**src/rtl/pipeline_regs_pkg.sv**
```systemverilog
// Shared types and helpers for pipeline latch blocks.
// Provides the occupancy-width function and performance counter width used by pipe_chain.
package pipeline_regs_pkg;

    localparam int PERF_CNT_W = 32;

    // Bits needed to count 0..depth valid stages.
    function automatic int occ_width(input int depth);
        return $clog2(depth + 1);
    endfunction

endpackage

```
**src/rtl/pipe_stage.sv**
```systemverilog
// One elastic pipeline slot: a valid bit plus a WIDTH-bit payload register.
// Flush clears valid regardless of load; data only moves on a real transfer.
module pipe_stage #(
    parameter int WIDTH = 32
) (
    input  logic             CLK,
    input  logic             RST,
    input  logic             load,
    input  logic             flush,
    input  logic             src_valid,
    input  logic [WIDTH-1:0] src_data,
    output logic             valid,
    output logic [WIDTH-1:0] data
);

    always_ff @(posedge CLK or posedge RST) begin
        if (RST) begin
            valid <= 1'b0;
            data  <= '0;
        end else begin
            if (flush)
                valid <= 1'b0;
            else if (load)
                valid <= src_valid;
            if (load && src_valid)
                data <= src_data;
        end
    end

endmodule

```
**src/rtl/pipe_chain.sv**
```systemverilog
// Elastic DEPTH-stage valid/ready pipeline with per-stage flush and bubble collapsing.
// Define PIPE_CHAIN_PERF_EN to add the saturating stall_cnt / drop_cnt counters.
module pipe_chain
    import pipeline_regs_pkg::*;
#(
    parameter int WIDTH = 32,
    parameter int DEPTH = 4
) (
    input  logic                        CLK,
    input  logic                        RST,
    input  logic                        in_valid,
    output logic                        in_ready,
    input  logic [WIDTH-1:0]            in_data,
    output logic                        out_valid,
    input  logic                        out_ready,
    output logic [WIDTH-1:0]            out_data,
    input  logic [DEPTH-1:0]            flush,
    output logic [occ_width(DEPTH)-1:0] occupancy
`ifdef PIPE_CHAIN_PERF_EN
    ,
    output logic [PERF_CNT_W-1:0]       stall_cnt,
    output logic [PERF_CNT_W-1:0]       drop_cnt
`endif
);

    localparam int OCC_W = occ_width(DEPTH);

    logic [DEPTH-1:0] valid;
    logic [DEPTH-1:0] rdy;
    logic [DEPTH-1:0] src_valid;
    logic [WIDTH-1:0] data     [DEPTH];
    logic [WIDTH-1:0] src_data [DEPTH];
    logic [OCC_W-1:0] occ_sum;

    // Ready ripples back from the output so an empty slot anywhere lets upstream advance.
    always_comb begin
        rdy            = '0;
        rdy[DEPTH-1]   = !valid[DEPTH-1] | out_ready;
        for (int i = DEPTH - 2; i >= 0; i--)
            rdy[i] = !valid[i] | rdy[i+1];
    end

    for (genvar g = 0; g < DEPTH; g++) begin : g_stage
        if (g == 0) begin : g_head
            assign src_valid[g] = in_valid;
            assign src_data[g]  = in_data;
        end else begin : g_body
            assign src_valid[g] = valid[g-1];
            assign src_data[g]  = data[g-1];
        end

        pipe_stage #(.WIDTH(WIDTH)) u_stage (
            .CLK       (CLK),
            .RST       (RST),
            .load      (rdy[g]),
            .flush     (flush[g]),
            .src_valid (src_valid[g]),
            .src_data  (src_data[g]),
            .valid     (valid[g]),
            .data      (data[g])
        );
    end

    always_comb begin
        occ_sum = '0;
        for (int i = 0; i < DEPTH; i++)
            occ_sum = occ_sum + OCC_W'(valid[i]);
    end

    assign in_ready  = rdy[0];
    assign out_valid = valid[DEPTH-1];
    assign out_data  = data[DEPTH-1];
    assign occupancy = occ_sum;

`ifdef PIPE_CHAIN_PERF_EN
    logic [DEPTH-1:0]      next_valid;
    logic [DEPTH-1:0]      killed;
    logic [OCC_W-1:0]      kill_cnt;
    logic [PERF_CNT_W:0]   drop_sum;

    // Count only items that would have been valid after the edge had flush not hit them.
    always_comb begin
        kill_cnt = '0;
        for (int i = 0; i < DEPTH; i++) begin
            next_valid[i] = rdy[i] ? src_valid[i] : valid[i];
            killed[i]     = flush[i] & next_valid[i];
            kill_cnt      = kill_cnt + OCC_W'(killed[i]);
        end
    end

    assign drop_sum = {1'b0, drop_cnt} + (PERF_CNT_W + 1)'(kill_cnt);

    always_ff @(posedge CLK or posedge RST) begin
        if (RST) begin
            stall_cnt <= '0;
            drop_cnt  <= '0;
        end else begin
            if (in_valid && !in_ready && (stall_cnt != '1))
                stall_cnt <= stall_cnt + 1'b1;
            drop_cnt <= drop_sum[PERF_CNT_W] ? '1 : drop_sum[PERF_CNT_W-1:0];
        end
    end
`endif

endmodule

```
**config.mk**
```make
export PLATFORM = ihp-sg13g2
export DESIGN_NAME = pipe_chain
export DESIGN_NICKNAME = d
export VERILOG_FILES = /design/src/rtl/pipeline_regs_pkg.sv /design/src/rtl/pipe_stage.sv /design/src/rtl/pipe_chain.sv
export SDC_FILE = /design/constraint.sdc
export NUM_CORES = 1
export LEC_CHECK = 0
export BUFFER_PORTS_ARGS = -buffer_cell sg13g2_buf_2
export CAP_MARGIN = 15
export CORE_MARGIN = 35
export CORE_UTILIZATION = 56
export CTS_CLUSTER_DIAMETER = 30
export DETAILED_ROUTE_END_ITERATION = 16
export PLACE_DENSITY = 0.84
export RECOVER_POWER = 100
export SYNTH_ARGS = -nofsm -noshare
export SYNTH_HDL_FRONTEND = slang
export SYNTH_SLANG_ARGS = --single-unit
```
**constraint.sdc**
```tcl
create_clock -name CLK -period 3.45 [get_ports CLK]
set_input_delay 0.345 -clock CLK [delete_from_list [all_inputs] [get_ports CLK]]
set_output_delay 0.345 -clock CLK [all_outputs]
set_load 0.02 [all_outputs]
```
==> results of run 1 <==
through the flow:
step	total power [W]	std cells
after floorplan	0.003121	335
after global placement	0.003262	399
after detailed placement	0.003284	399
after CTS	0.004385	452
after global routing	0.004480	455
final	0.004306	455
critical path, stage by stage, from the launching register on:
cell and delay [ns]:
dfrbpq_1 0.23, nand2b_1 0.16, o21ai_1 0.44, buf_1 0.30, buf_1 0.25, mux2_1 0.20
cell usage in the layout, fill, tap and decap left out:
master,count
a21o_1,1
a21oi_1,3
a221oi_1,1
buf_1,72
buf_2,39
buf_4,33
buf_8,16
dfrbpq_1,132
dlygate4sd3_1,3
inv_1,9
mux2_1,126
mux2_2,2
nand2_1,2
nand2b_1,2
nand3_1,1
nor2_1,3
nor2b_1,2
o21ai_1,4
or2_2,1
xnor2_1,2
xor2_1,1
layout make-up:
| cell class | count | area (sq um) | area share [%] |
|---|---|---|---|
| Sequential cell | 132 | 6467 | 59.60 |
| Multi-Input combinational cell | 151 | 2553 | 23.53 |
| Timing Repair Buffer | 114 | 925.3 | 8.528 |
| Clock buffer | 49 | 856.4 | 7.893 |
| Inverter | 5 | 27.22 | 0.2508 |
| Clock inverter | 4 | 21.77 | 0.2007 |
state kept, by name (all words and copies together) (netlist names):
signal / cells
g_stage.u_stage.valid: 4
g_stage.u_stage.data: 128
metal layers:
layer   share of wire [%]  up-vias
Metal5                  0        -
Metal4               0.41        0
Metal3                 44       18
Metal2                 56     1225
Metal1                  -     1480
worst min path at each step:
stage,endpoint,slack [ns],depth (start not counted)
finish,g_stage[2].u_stage.valid,0.03,2
global route,g_stage[2].u_stage.valid,0.003,2
CTS,g_stage[0].u_stage.valid,0.01,2
detailed placement,g_stage[3].u_stage.data[0],0.31,1
global placement,g_stage[1].u_stage.data[4],0.30,1
floorplan,g_stage[3].u_stage.data[0],0.30,1
report_power, final:
part           internal [W]  switching, W  total (W)
Clock              0.000690      0.000410    0.00110
Sequential          0.00257      0.000129    0.00270
Combinational      0.000265      0.000237   0.000502
what timing repair did:
action                                 4_1_cts  5_1_grt
setup buffers                                0        0
hold buffers                                 0        3
endpoints found under the hold margin        0        3
logic make-up after synthesis:
kind of cell / Yosys count
compound gates: 9
flops: 132
simple gates: 11
xor+xnor: 3
mux: 128
buf+inv: 52
==> flow_metrics.tcl, run 1 <==
set metrics [dict create \
    status "finished, violations left" \
    violations "fanout limit" \
    postLayoutCellArea_sq_um 10850 \
    crit_required_ns 3.75 \
    drv_slew 0 \
    cts.clk_slew.worst_paths_ns 0.04 \
    grt_pass1_wl_um 22050 \
    critPathMaxFanout 8 \
    root_buffer "buf_4" \
    seq_area_frac_synth_pct 67.14 \
    synth_top_area_share_pct 67.14 \
    rr_startpoint "g_stage[2].u_stage.valid" \
    num_tap_cells 0 \
    synthSimpleGateAreaFrac_pct 1.017 \
    h-tree-depth 5 \
    routedWlPerCell_um 32.55 \
    overflow 0 \
    cts_buffer_depth 3 \
    initial_core_util_pct 58.92 \
    synth_mux_area_share_pct 24.15 \
    finalHoldViolCount 0 \
    powerDensity_nw_per_um2 396.8 \
    syn_avg_cell_area_sq_um 28.75 \
    netlist_top_cells_area "dfrbpq_1 67%, mux2_1 24%, buf_1 2.4%" \
    synth_nets 375 \
    synth_comb_area_leader "multiplexers" \
    end_kind "register" \
    grt_start_max_net_pins 17 \
    wl_metal2_um 8281 \
    pre_cts_ws_ns 1.601 \
    port_buffers 76 \
    die_w_um 201.1 \
    synth_warnings 1 \
    cp-start-kind "register" \
    num_antenna_cells 0 \
    dp_hpwl_um 11420 \
    num_rows 33 \
    synth_cell_type_count 21 \
    p_leak_nw 431.4 \
    cp-startpoint "g_stage[2].u_stage.valid" \
    die_height_um 201.1 \
    hold_ws_ns 0.03154 \
    numCtsBuffers 49 \
    wirelength_um 14810 \
    setup_violations 0 \
    synth_common_cells "132 x dfrbpq_1, 126 x mux2_1, 32 x buf_1, 7 x buf_8" \
    grt_use_metal3_pct 7.725 \
    rsz0062_at_grt "false" \
    ant_nets 0 \
    grt_use_metal4_pct 0 \
    drc_errors 0 \
    tns_ns 0 \
    arrival_ns 2.01 \
    period_needed_ns 1.708 \
    syn-cell-area_sq_um 9631 \
    insertion_delay_ns 0.43 \
    top_usage_layer "Metal2" \
    first_global_vias 3015 \
    drv_fanout 1 \
    timing.fmax_ghz 0.5856 \
    yosys.area_share.xor_xnor_pct 0.4521 \
    drt_pass1_iterations 4 \
    num_vias 2723 \
    drtIter0Drc 86 \
    nets 493 \
    placement.cell_area_sq_um 9996 \
    final_layout_size_suffix_gt1_share_pct 20.00 \
    dr_wl_metal4_um 60 \
    synth-seq-cells 132 \
    gp_congestion 0.5115 \
    slew_headroom_pct 80.51 \
    cts_tree "done" \
    period_share_pct 49.50 \
    min_from "flush[2]" \
    fillers 693 \
    worst_slack_ns 1.742 \
    synth.most_common_cell "dfrbpq_1" \
    reg2reg_depth 5 \
    fin_util_pct 66.38 \
    synthToLayoutAreaGrowth_pct 12.66 \
    synth_ff_type "dfrbpq_1" \
    cap_violations 0 \
    ios 77 \
    clkSinkCount 132 \
    coreArea_sq_um 16350 \
    synthCells 335 \
    track_usage_pct 4.990 \
    cts_resized 0 \
    fin_skew_ns 0.008946 \
    die_area_sq_um 40460 \
    worstHoldPathType "input pin to register" \
    grt_antenna_before_repair 0 \
    yosysTopAreaCell "dfrbpq_1" \
    crit_end "g_stage[2].u_stage.data[15]" \
    r2r_setup_slack_ns 1.74 \
    grtUsagemetal2_pct 12.76 \
    peakVddDrop_mv 4.434 \
    tightest_slew_ns 0.4887 \
    path_class "register to register" \
    r2r_end "g_stage[2].u_stage.data[15]" \
    synth_compound_area_share_pct 0.9420 \
    wl_metal3_um 6467 \
    viasPerCell 5.985 \
]
Note: power is estimated with default switching activity, not from simulation.
==> run 2: changes to the inputs <==
--- a/config.mk
+++ b/config.mk
@@ -8,10 +8,10 @@
 export BUFFER_PORTS_ARGS = -buffer_cell sg13g2_buf_2
 export CAP_MARGIN = 15
 export CORE_MARGIN = 35
-export CORE_UTILIZATION = 56
+export CORE_UTILIZATION = 51
 export CTS_CLUSTER_DIAMETER = 30
 export DETAILED_ROUTE_END_ITERATION = 16
-export PLACE_DENSITY = 0.84
+export PLACE_DENSITY = 0.81
 export RECOVER_POWER = 100
 export SYNTH_ARGS = -nofsm -noshare
 export SYNTH_HDL_FRONTEND = slang
==> constraint.sdc (replaced) <==
create_clock -name CLK -period 1.5 [get_ports CLK]
set_input_delay 0.15 -clock CLK [delete_from_list [all_inputs] [get_ports CLK]]
set_output_delay 0.15 -clock CLK [all_outputs]
set_load 0.02 [all_outputs]
==> run 2 against run 1 <==
Compared with the run above:
- wire length rose by 3.1%
- largest power group unchanged
- combinational power rose by 150%
- clock skew barely moved
- via count rose by 5.9%
- first-iteration DRC count rose by 28%
- total power rose by 130%
- sequential share of layout area fell by 3.8 points
- die area rose by 6.3%
- the flow still finishes with violations (fanout limit)
==> flow_metrics.tcl, run 2 (synthesis results as in run 1) <==
set metrics [dict create \
    seq_area_sq_um 6468 \
    die_area_sq_um 43020 \
    num_rows 35 \
    final_common_cell "dfrbpq_1" \
    routedWlPerCell_um 30.17 \
    mostFrequentLayoutCells "131 x dfrbpq_1, 126 x mux2_1, 82 x buf_1, 42 x buf_2, 39 x dlygate4sd3_1" \
    tightest_slew_ns 0.2498 \
    nets 544 \
    gp_congestion 0.5054 \
    track_usage_pct 4.821 \
    peakVddDrop_mv 9.694 \
    h-tree-depth 5 \
    drc_errors 0 \
    dp_hpwl_um 11440 \
    grt_pass1_wl_um 23320 \
    dr_wl_metal4_um 20 \
    num_vias 2883 \
    ios 77 \
    insertion_delay_ns 0.42 \
    rr_startpoint "g_stage[3].u_stage.valid" \
    setup_violations 0 \
    drt_pass1_iterations 4 \
    die_w_um 207.4 \
    period_needed_ns 1.385 \
    synthToLayoutAreaGrowth_pct 20.35 \
    multi_input_area_sq_um 2556 \
    clkSinkCount 132 \
    reg_top3 "g_stage.u_stage.data (128), g_stage.u_stage.valid (4)" \
    status "finished, violations left" \
    num_antenna_cells 0 \
    worstHoldPathType "input pin to register" \
    cts.clk_slew.worst_paths_ns 0.04 \
    min_path_cells 4 \
    worst_slack_ns 0.1149 \
    powerDensity_nw_per_um2 860.6 \
    final_layout_size_suffix_gt1_share_pct 19.37 \
    coreArea_sq_um 18160 \
    cts_buffer_depth 3 \
    timing.fmax_ghz 0.7220 \
    fin_skew_ns 0.008537 \
    drv_fanout 1 \
    fillers 800 \
    arrival_ns 1.24 \
    violations "fanout limit" \
    min_from "out_ready" \
    wl_metal2_um 8789 \
    first_global_vias 3288 \
    cp-start-kind "register" \
    initial_core_util_pct 53.03 \
    die_height_um 207.4 \
    placement.cell_area_sq_um 10170 \
    p_leak_nw 512.1 \
    num_tap_cells 0 \
    grt_antenna_before_repair 0 \
    drv_slew 0 \
    port_buffers 76 \
    overflow 0 \
    critPathMaxFanout 6 \
    postLayoutCellArea_sq_um 11590 \
    period_share_pct 92.34 \
    end_kind "primary output" \
    root_buffer "buf_4" \
    regMostFlops "g_stage.u_stage.data" \
    reg2reg_depth 5 \
    cts_tree "done" \
    wirelength_um 15270 \
    grt_start_max_net_pins 17 \
    path_class "register to primary output" \
    ant_nets 0 \
    cap_violations 0 \
    cp-startpoint "g_stage[1].u_stage.valid" \
    slew_headroom_pct 90.04 \
    r2r_setup_slack_ns 0.15 \
    wl_metal3_um 6455 \
    finalHoldViolCount 0 \
    pre_cts_ws_ns 0.1824 \
    drtIter0Drc 110 \
    tns_ns 0 \
    numCtsBuffers 49 \
    rsz0062_at_grt "false" \
    largest_reg_flops 128 \
    crit_required_ns 1.35 \
    viasPerCell 5.698 \
]
==> run 2: changes by cell type in the layout (fill, tap and decap cells not counted), sizes merged <==
cell	previous run	this run
buf	160	175
dlygate4sd3	3	39
==> run 2: per-stage QoR <==
stage / instances / utilization (%) / total power, W / hold slack (ns)
floorplan: 335 / - / 0.007144 / 0.2027
global placement: 414 / 55.99 / 0.007514 / 0.2644
detailed placement: 414 / 55.99 / 0.007572 / 0.2674
CTS: 506 / 64.34 / 0.01017 / 0.07584
global route: 506 / 63.82 / 0.01038 / 0.1165
finish: 506 / 63.82 / 0.009974 / 0.1263
==> run 2: worst max-delay path, stage by stage, from the launching register on <==
cell,delay [ns]
dfrbpq_1,0.26
nand2_2,0.09
a21o_1,0.13
a221oi_1,0.16
buf_1,0.17
==> run 2: layout make-up <==
type / instances / share of cell area, %
sequential: 132 / 55.81
multi-input combinational: 151 / 22.06
timing repair buffer: 165 / 14.32
clock buffer: 49 / 7.389
inverter: 5 / 0.2348
clock inverter: 4 / 0.1879
==> run 2: where the power goes <==
group | internal [W] | switching, W | total, W
combinational | 0.000668 | 0.000559 | 0.00123
clock | 0.00159 | 0.000943 | 0.00253
sequential | 0.00592 | 0.000299 | 0.00622
total | 0.00817 | 0.00180 | 0.00997
==> run 2: worst paths after layout <==
| check | endpoint |
|---|---|
| worst min-delay path | g_stage[1].u_stage.valid |
| min in group asynchronous | g_stage[3].u_stage.data[5] |
| worst max-delay path | occupancy[1] |
| worst min register to register | g_stage[3].u_stage.data[5] |
| worst max register to register | g_stage[3].u_stage.data[17] |
| max in group asynchronous | g_stage[3].u_stage.data[16] |
==> run 2: metal layers <==
metal	vias up	track usage, %	part of all wire [%]
Metal1	1592	-	-
Metal2	1287	12.29	58
Metal3	4	7.496	42
Metal4	0	0	0.13
Metal5	-	0	0
==> run 2: what timing repair did <==
action                                  in CTS  in global routing
resized for setup                            0                  2
endpoints found under the hold margin       36                  0
endpoints found under the setup margin       0                  1
hold buffers                                39                  0
setup buffers                                0                  0
==> run 3: changes to the inputs <==
--- a/config.mk
+++ b/config.mk
@@ -12,7 +12,7 @@
 export CTS_CLUSTER_DIAMETER = 30
 export DETAILED_ROUTE_END_ITERATION = 16
 export PLACE_DENSITY = 0.81
-export RECOVER_POWER = 100
+export RECOVER_POWER = 50
 export SYNTH_ARGS = -nofsm -noshare
 export SYNTH_HDL_FRONTEND = slang
 export SYNTH_SLANG_ARGS = --single-unit
==> run 3 against run 2 <==
Compared with the run above:
- the flow still finishes with violations (fanout limit)
- critical path depth is the same
- via count is essentially flat
- non-clock buffer count is the same
- register-to-register slack gained 0.02 ns
- cell count is the same
- sequential share of layout area shrank 0.28 points
- clock skew is essentially flat
- design area grew 0.50%
- die area is the same
- critical endpoint unchanged
- largest cell class unchanged
- highest routed layer unchanged
==> flow_metrics.tcl, run 3 (synthesis results as in run 1) <==
set metrics [dict create \
    status "finished, violations left" \
    violations "fanout limit" \
    seq_area_sq_um 6468 \
    fillers 784 \
    ios 77 \
    multi_input_area_sq_um 2556 \
    crit_end "occupancy[1]" \
    arrival_ns 1.21 \
    gp_congestion 0.5054 \
    drc_errors 0 \
    p_leak_nw 512.4 \
    r2r_setup_slack_ns 0.17 \
    reg2reg_depth 5 \
    routedWlPerCell_um 30.10 \
    crit_required_ns 1.35 \
    insertion_delay_ns 0.42 \
    first_global_vias 3288 \
    grt_antenna_before_repair 0 \
    final_layout_size_suffix_gt1_share_pct 24.11 \
    wl_metal3_um 6436 \
    peakVddDrop_mv 6.944 \
    ant_nets 0 \
    end_kind "primary output" \
    cap_violations 0 \
    powerDensity_nw_per_um2 860.2 \
    largest_reg_flops 128 \
    cp-start-kind "register" \
    final_cells 506 \
    overflow 0 \
    switching_share_pct 18.04 \
    num_vias 2884 \
    combPwrFrac_pct 12.7 \
    dp_hpwl_um 11440 \
    drv_slew 0 \
    track_usage_pct 4.821 \
    die_area_sq_um 43020 \
    h-tree-depth 5 \
    period_share_pct 90.63 \
    drtIter0Drc 142 \
    numCtsBuffers 49 \
    cts_setup_buffers 0 \
    nets 544 \
    die_height_um 207.4 \
    intPower_w 0.008212 \
    r2r_end "g_stage[1].u_stage.data[19]" \
    wl_metal2_um 8767 \
    tns_ns 0 \
    viasPerCell 5.700 \
    mostFrequentLayoutCells "131 x dfrbpq_1, 126 x mux2_1, 65 x buf_2, 58 x buf_1, 39 x dlygate4sd3_1" \
    num_tap_cells 0 \
    port_buffers 76 \
    grt_start_max_net_pins 17 \
    root_buffer "buf_4" \
    fin_skew_ns 0.008212 \
    period_needed_ns 1.360 \
    clkSinkCount 132 \
    cts_buffer_depth 3 \
    rsz0062_at_grt "false" \
    cts.clk_slew.worst_paths_ns 0.04 \
    finalHoldViolCount 0 \
    reg_top3 "g_stage.u_stage.data (128), g_stage.u_stage.valid (4)" \
    dr_wl_metal4_um 26 \
    post-place-cells 414 \
    path_class "register to primary output" \
    coreArea_sq_um 18160 \
    cts_tree "done" \
    drt_pass1_iterations 4 \
    worstHoldPathType "input pin to register" \
    synthToLayoutAreaGrowth_pct 20.95 \
    setup_violations 0 \
    num_rows 35 \
    grt_pass1_wl_um 23320 \
    tightest_slew_ns 0.2528 \
    die_w_um 207.4 \
    power_frac_seq_pct 62.1 \
    timing.fmax_ghz 0.7356 \
    drv_fanout 1 \
    num_antenna_cells 0 \
    critPathMaxFanout 6 \
    cp-startpoint "g_stage[1].u_stage.valid" \
    p_switching_w 0.001807 \
    pwr-share-clk_pct 25.3 \
    final_common_cell "dfrbpq_1" \
    wirelength_um 15230 \
    rr_startpoint "g_stage[2].u_stage.valid" \
    slew_headroom_pct 89.92 \
    hold_ws_ns 0.1278 \
    regMostFlops "g_stage.u_stage.data" \
    initial_core_util_pct 53.03 \
]
## run 3: worst min-delay path by stage
stage | end | startpoint | cells after the start | slack [ns]
final | g_stage[1].u_stage.valid | out_ready | 4 | 0.13
after global routing | g_stage[1].u_stage.valid | out_ready | 4 | 0.12
after CTS | g_stage[1].u_stage.valid | out_ready | 4 | 0.08
after detailed placement | g_stage[3].u_stage.valid | flush[3] | 2 | 0.27
after global placement | g_stage[0].u_stage.valid | flush[0] | 2 | 0.26
after floorplan | g_stage[0].u_stage.valid | flush[0] | 1 | 0.20
## run 3: what timing repair did
action	4_1_cts	5_1_grt
hold buffers	39	0
setup endpoints to repair	0	1
gates resized for setup	0	2
hold endpoints to repair	36	0
## run 3: worst max-delay path, stage by stage, from the launching register on
cell and delay [ns]:
dfrbpq_1 0.26, nand2_2 0.09, a21o_1 0.13, a221oi_1 0.15, buf_2 0.15
## run 3: cell type report
class	count	area share, %
sequential	132	55.53
multi-input combinational	151	21.95
timing repair buffer	165	14.75
clock buffer	49	7.352
inverter	5	0.2336
clock inverter	4	0.1869
## run 3: power groups by stage
| stage | Sequential, W | Combinational (W) | Clock (W) |
|---|---|---|---|
| finish | 0.00622 | 0.00127 | 0.00253 |
| global route | 0.00630 | 0.00139 | 0.00274 |
| CTS | 0.00624 | 0.00136 | 0.00257 |
| detailed placement | 0.00629 | 0.00129 | 0 |
| global placement | 0.00625 | 0.00126 | 0 |
| floorplan | 0.00615 | 0.000997 | 0 |
## run 3: per-layer routing
metal	part of all wire [%]	global-route usage, %
Metal2	58	12.29
Metal3	42	7.496
Metal4	0.17	0
Metal5	0	0
## run 3: per-stage QoR
| stage | util (%) | power, W | setup slack (ns) | instance area [sq um] |
|---|---|---|---|---|
| 6_report | 64.14 | 0.01002 | 0.1405 | 11650 |
| 5_1_grt | 64.14 | 0.01042 | 0.03195 | 11650 |
| 4_1_cts | 64.34 | 0.01017 | 0.07118 | 11680 |
| 3_3_place_gp | 55.99 | 0.007514 | 0.2800 | 10170 |
| 2_1_floorplan | - | 0.007144 | 0.4604 | 9636 |
| 3_5_place_dp | 55.99 | 0.007572 | 0.1824 | 10170 |
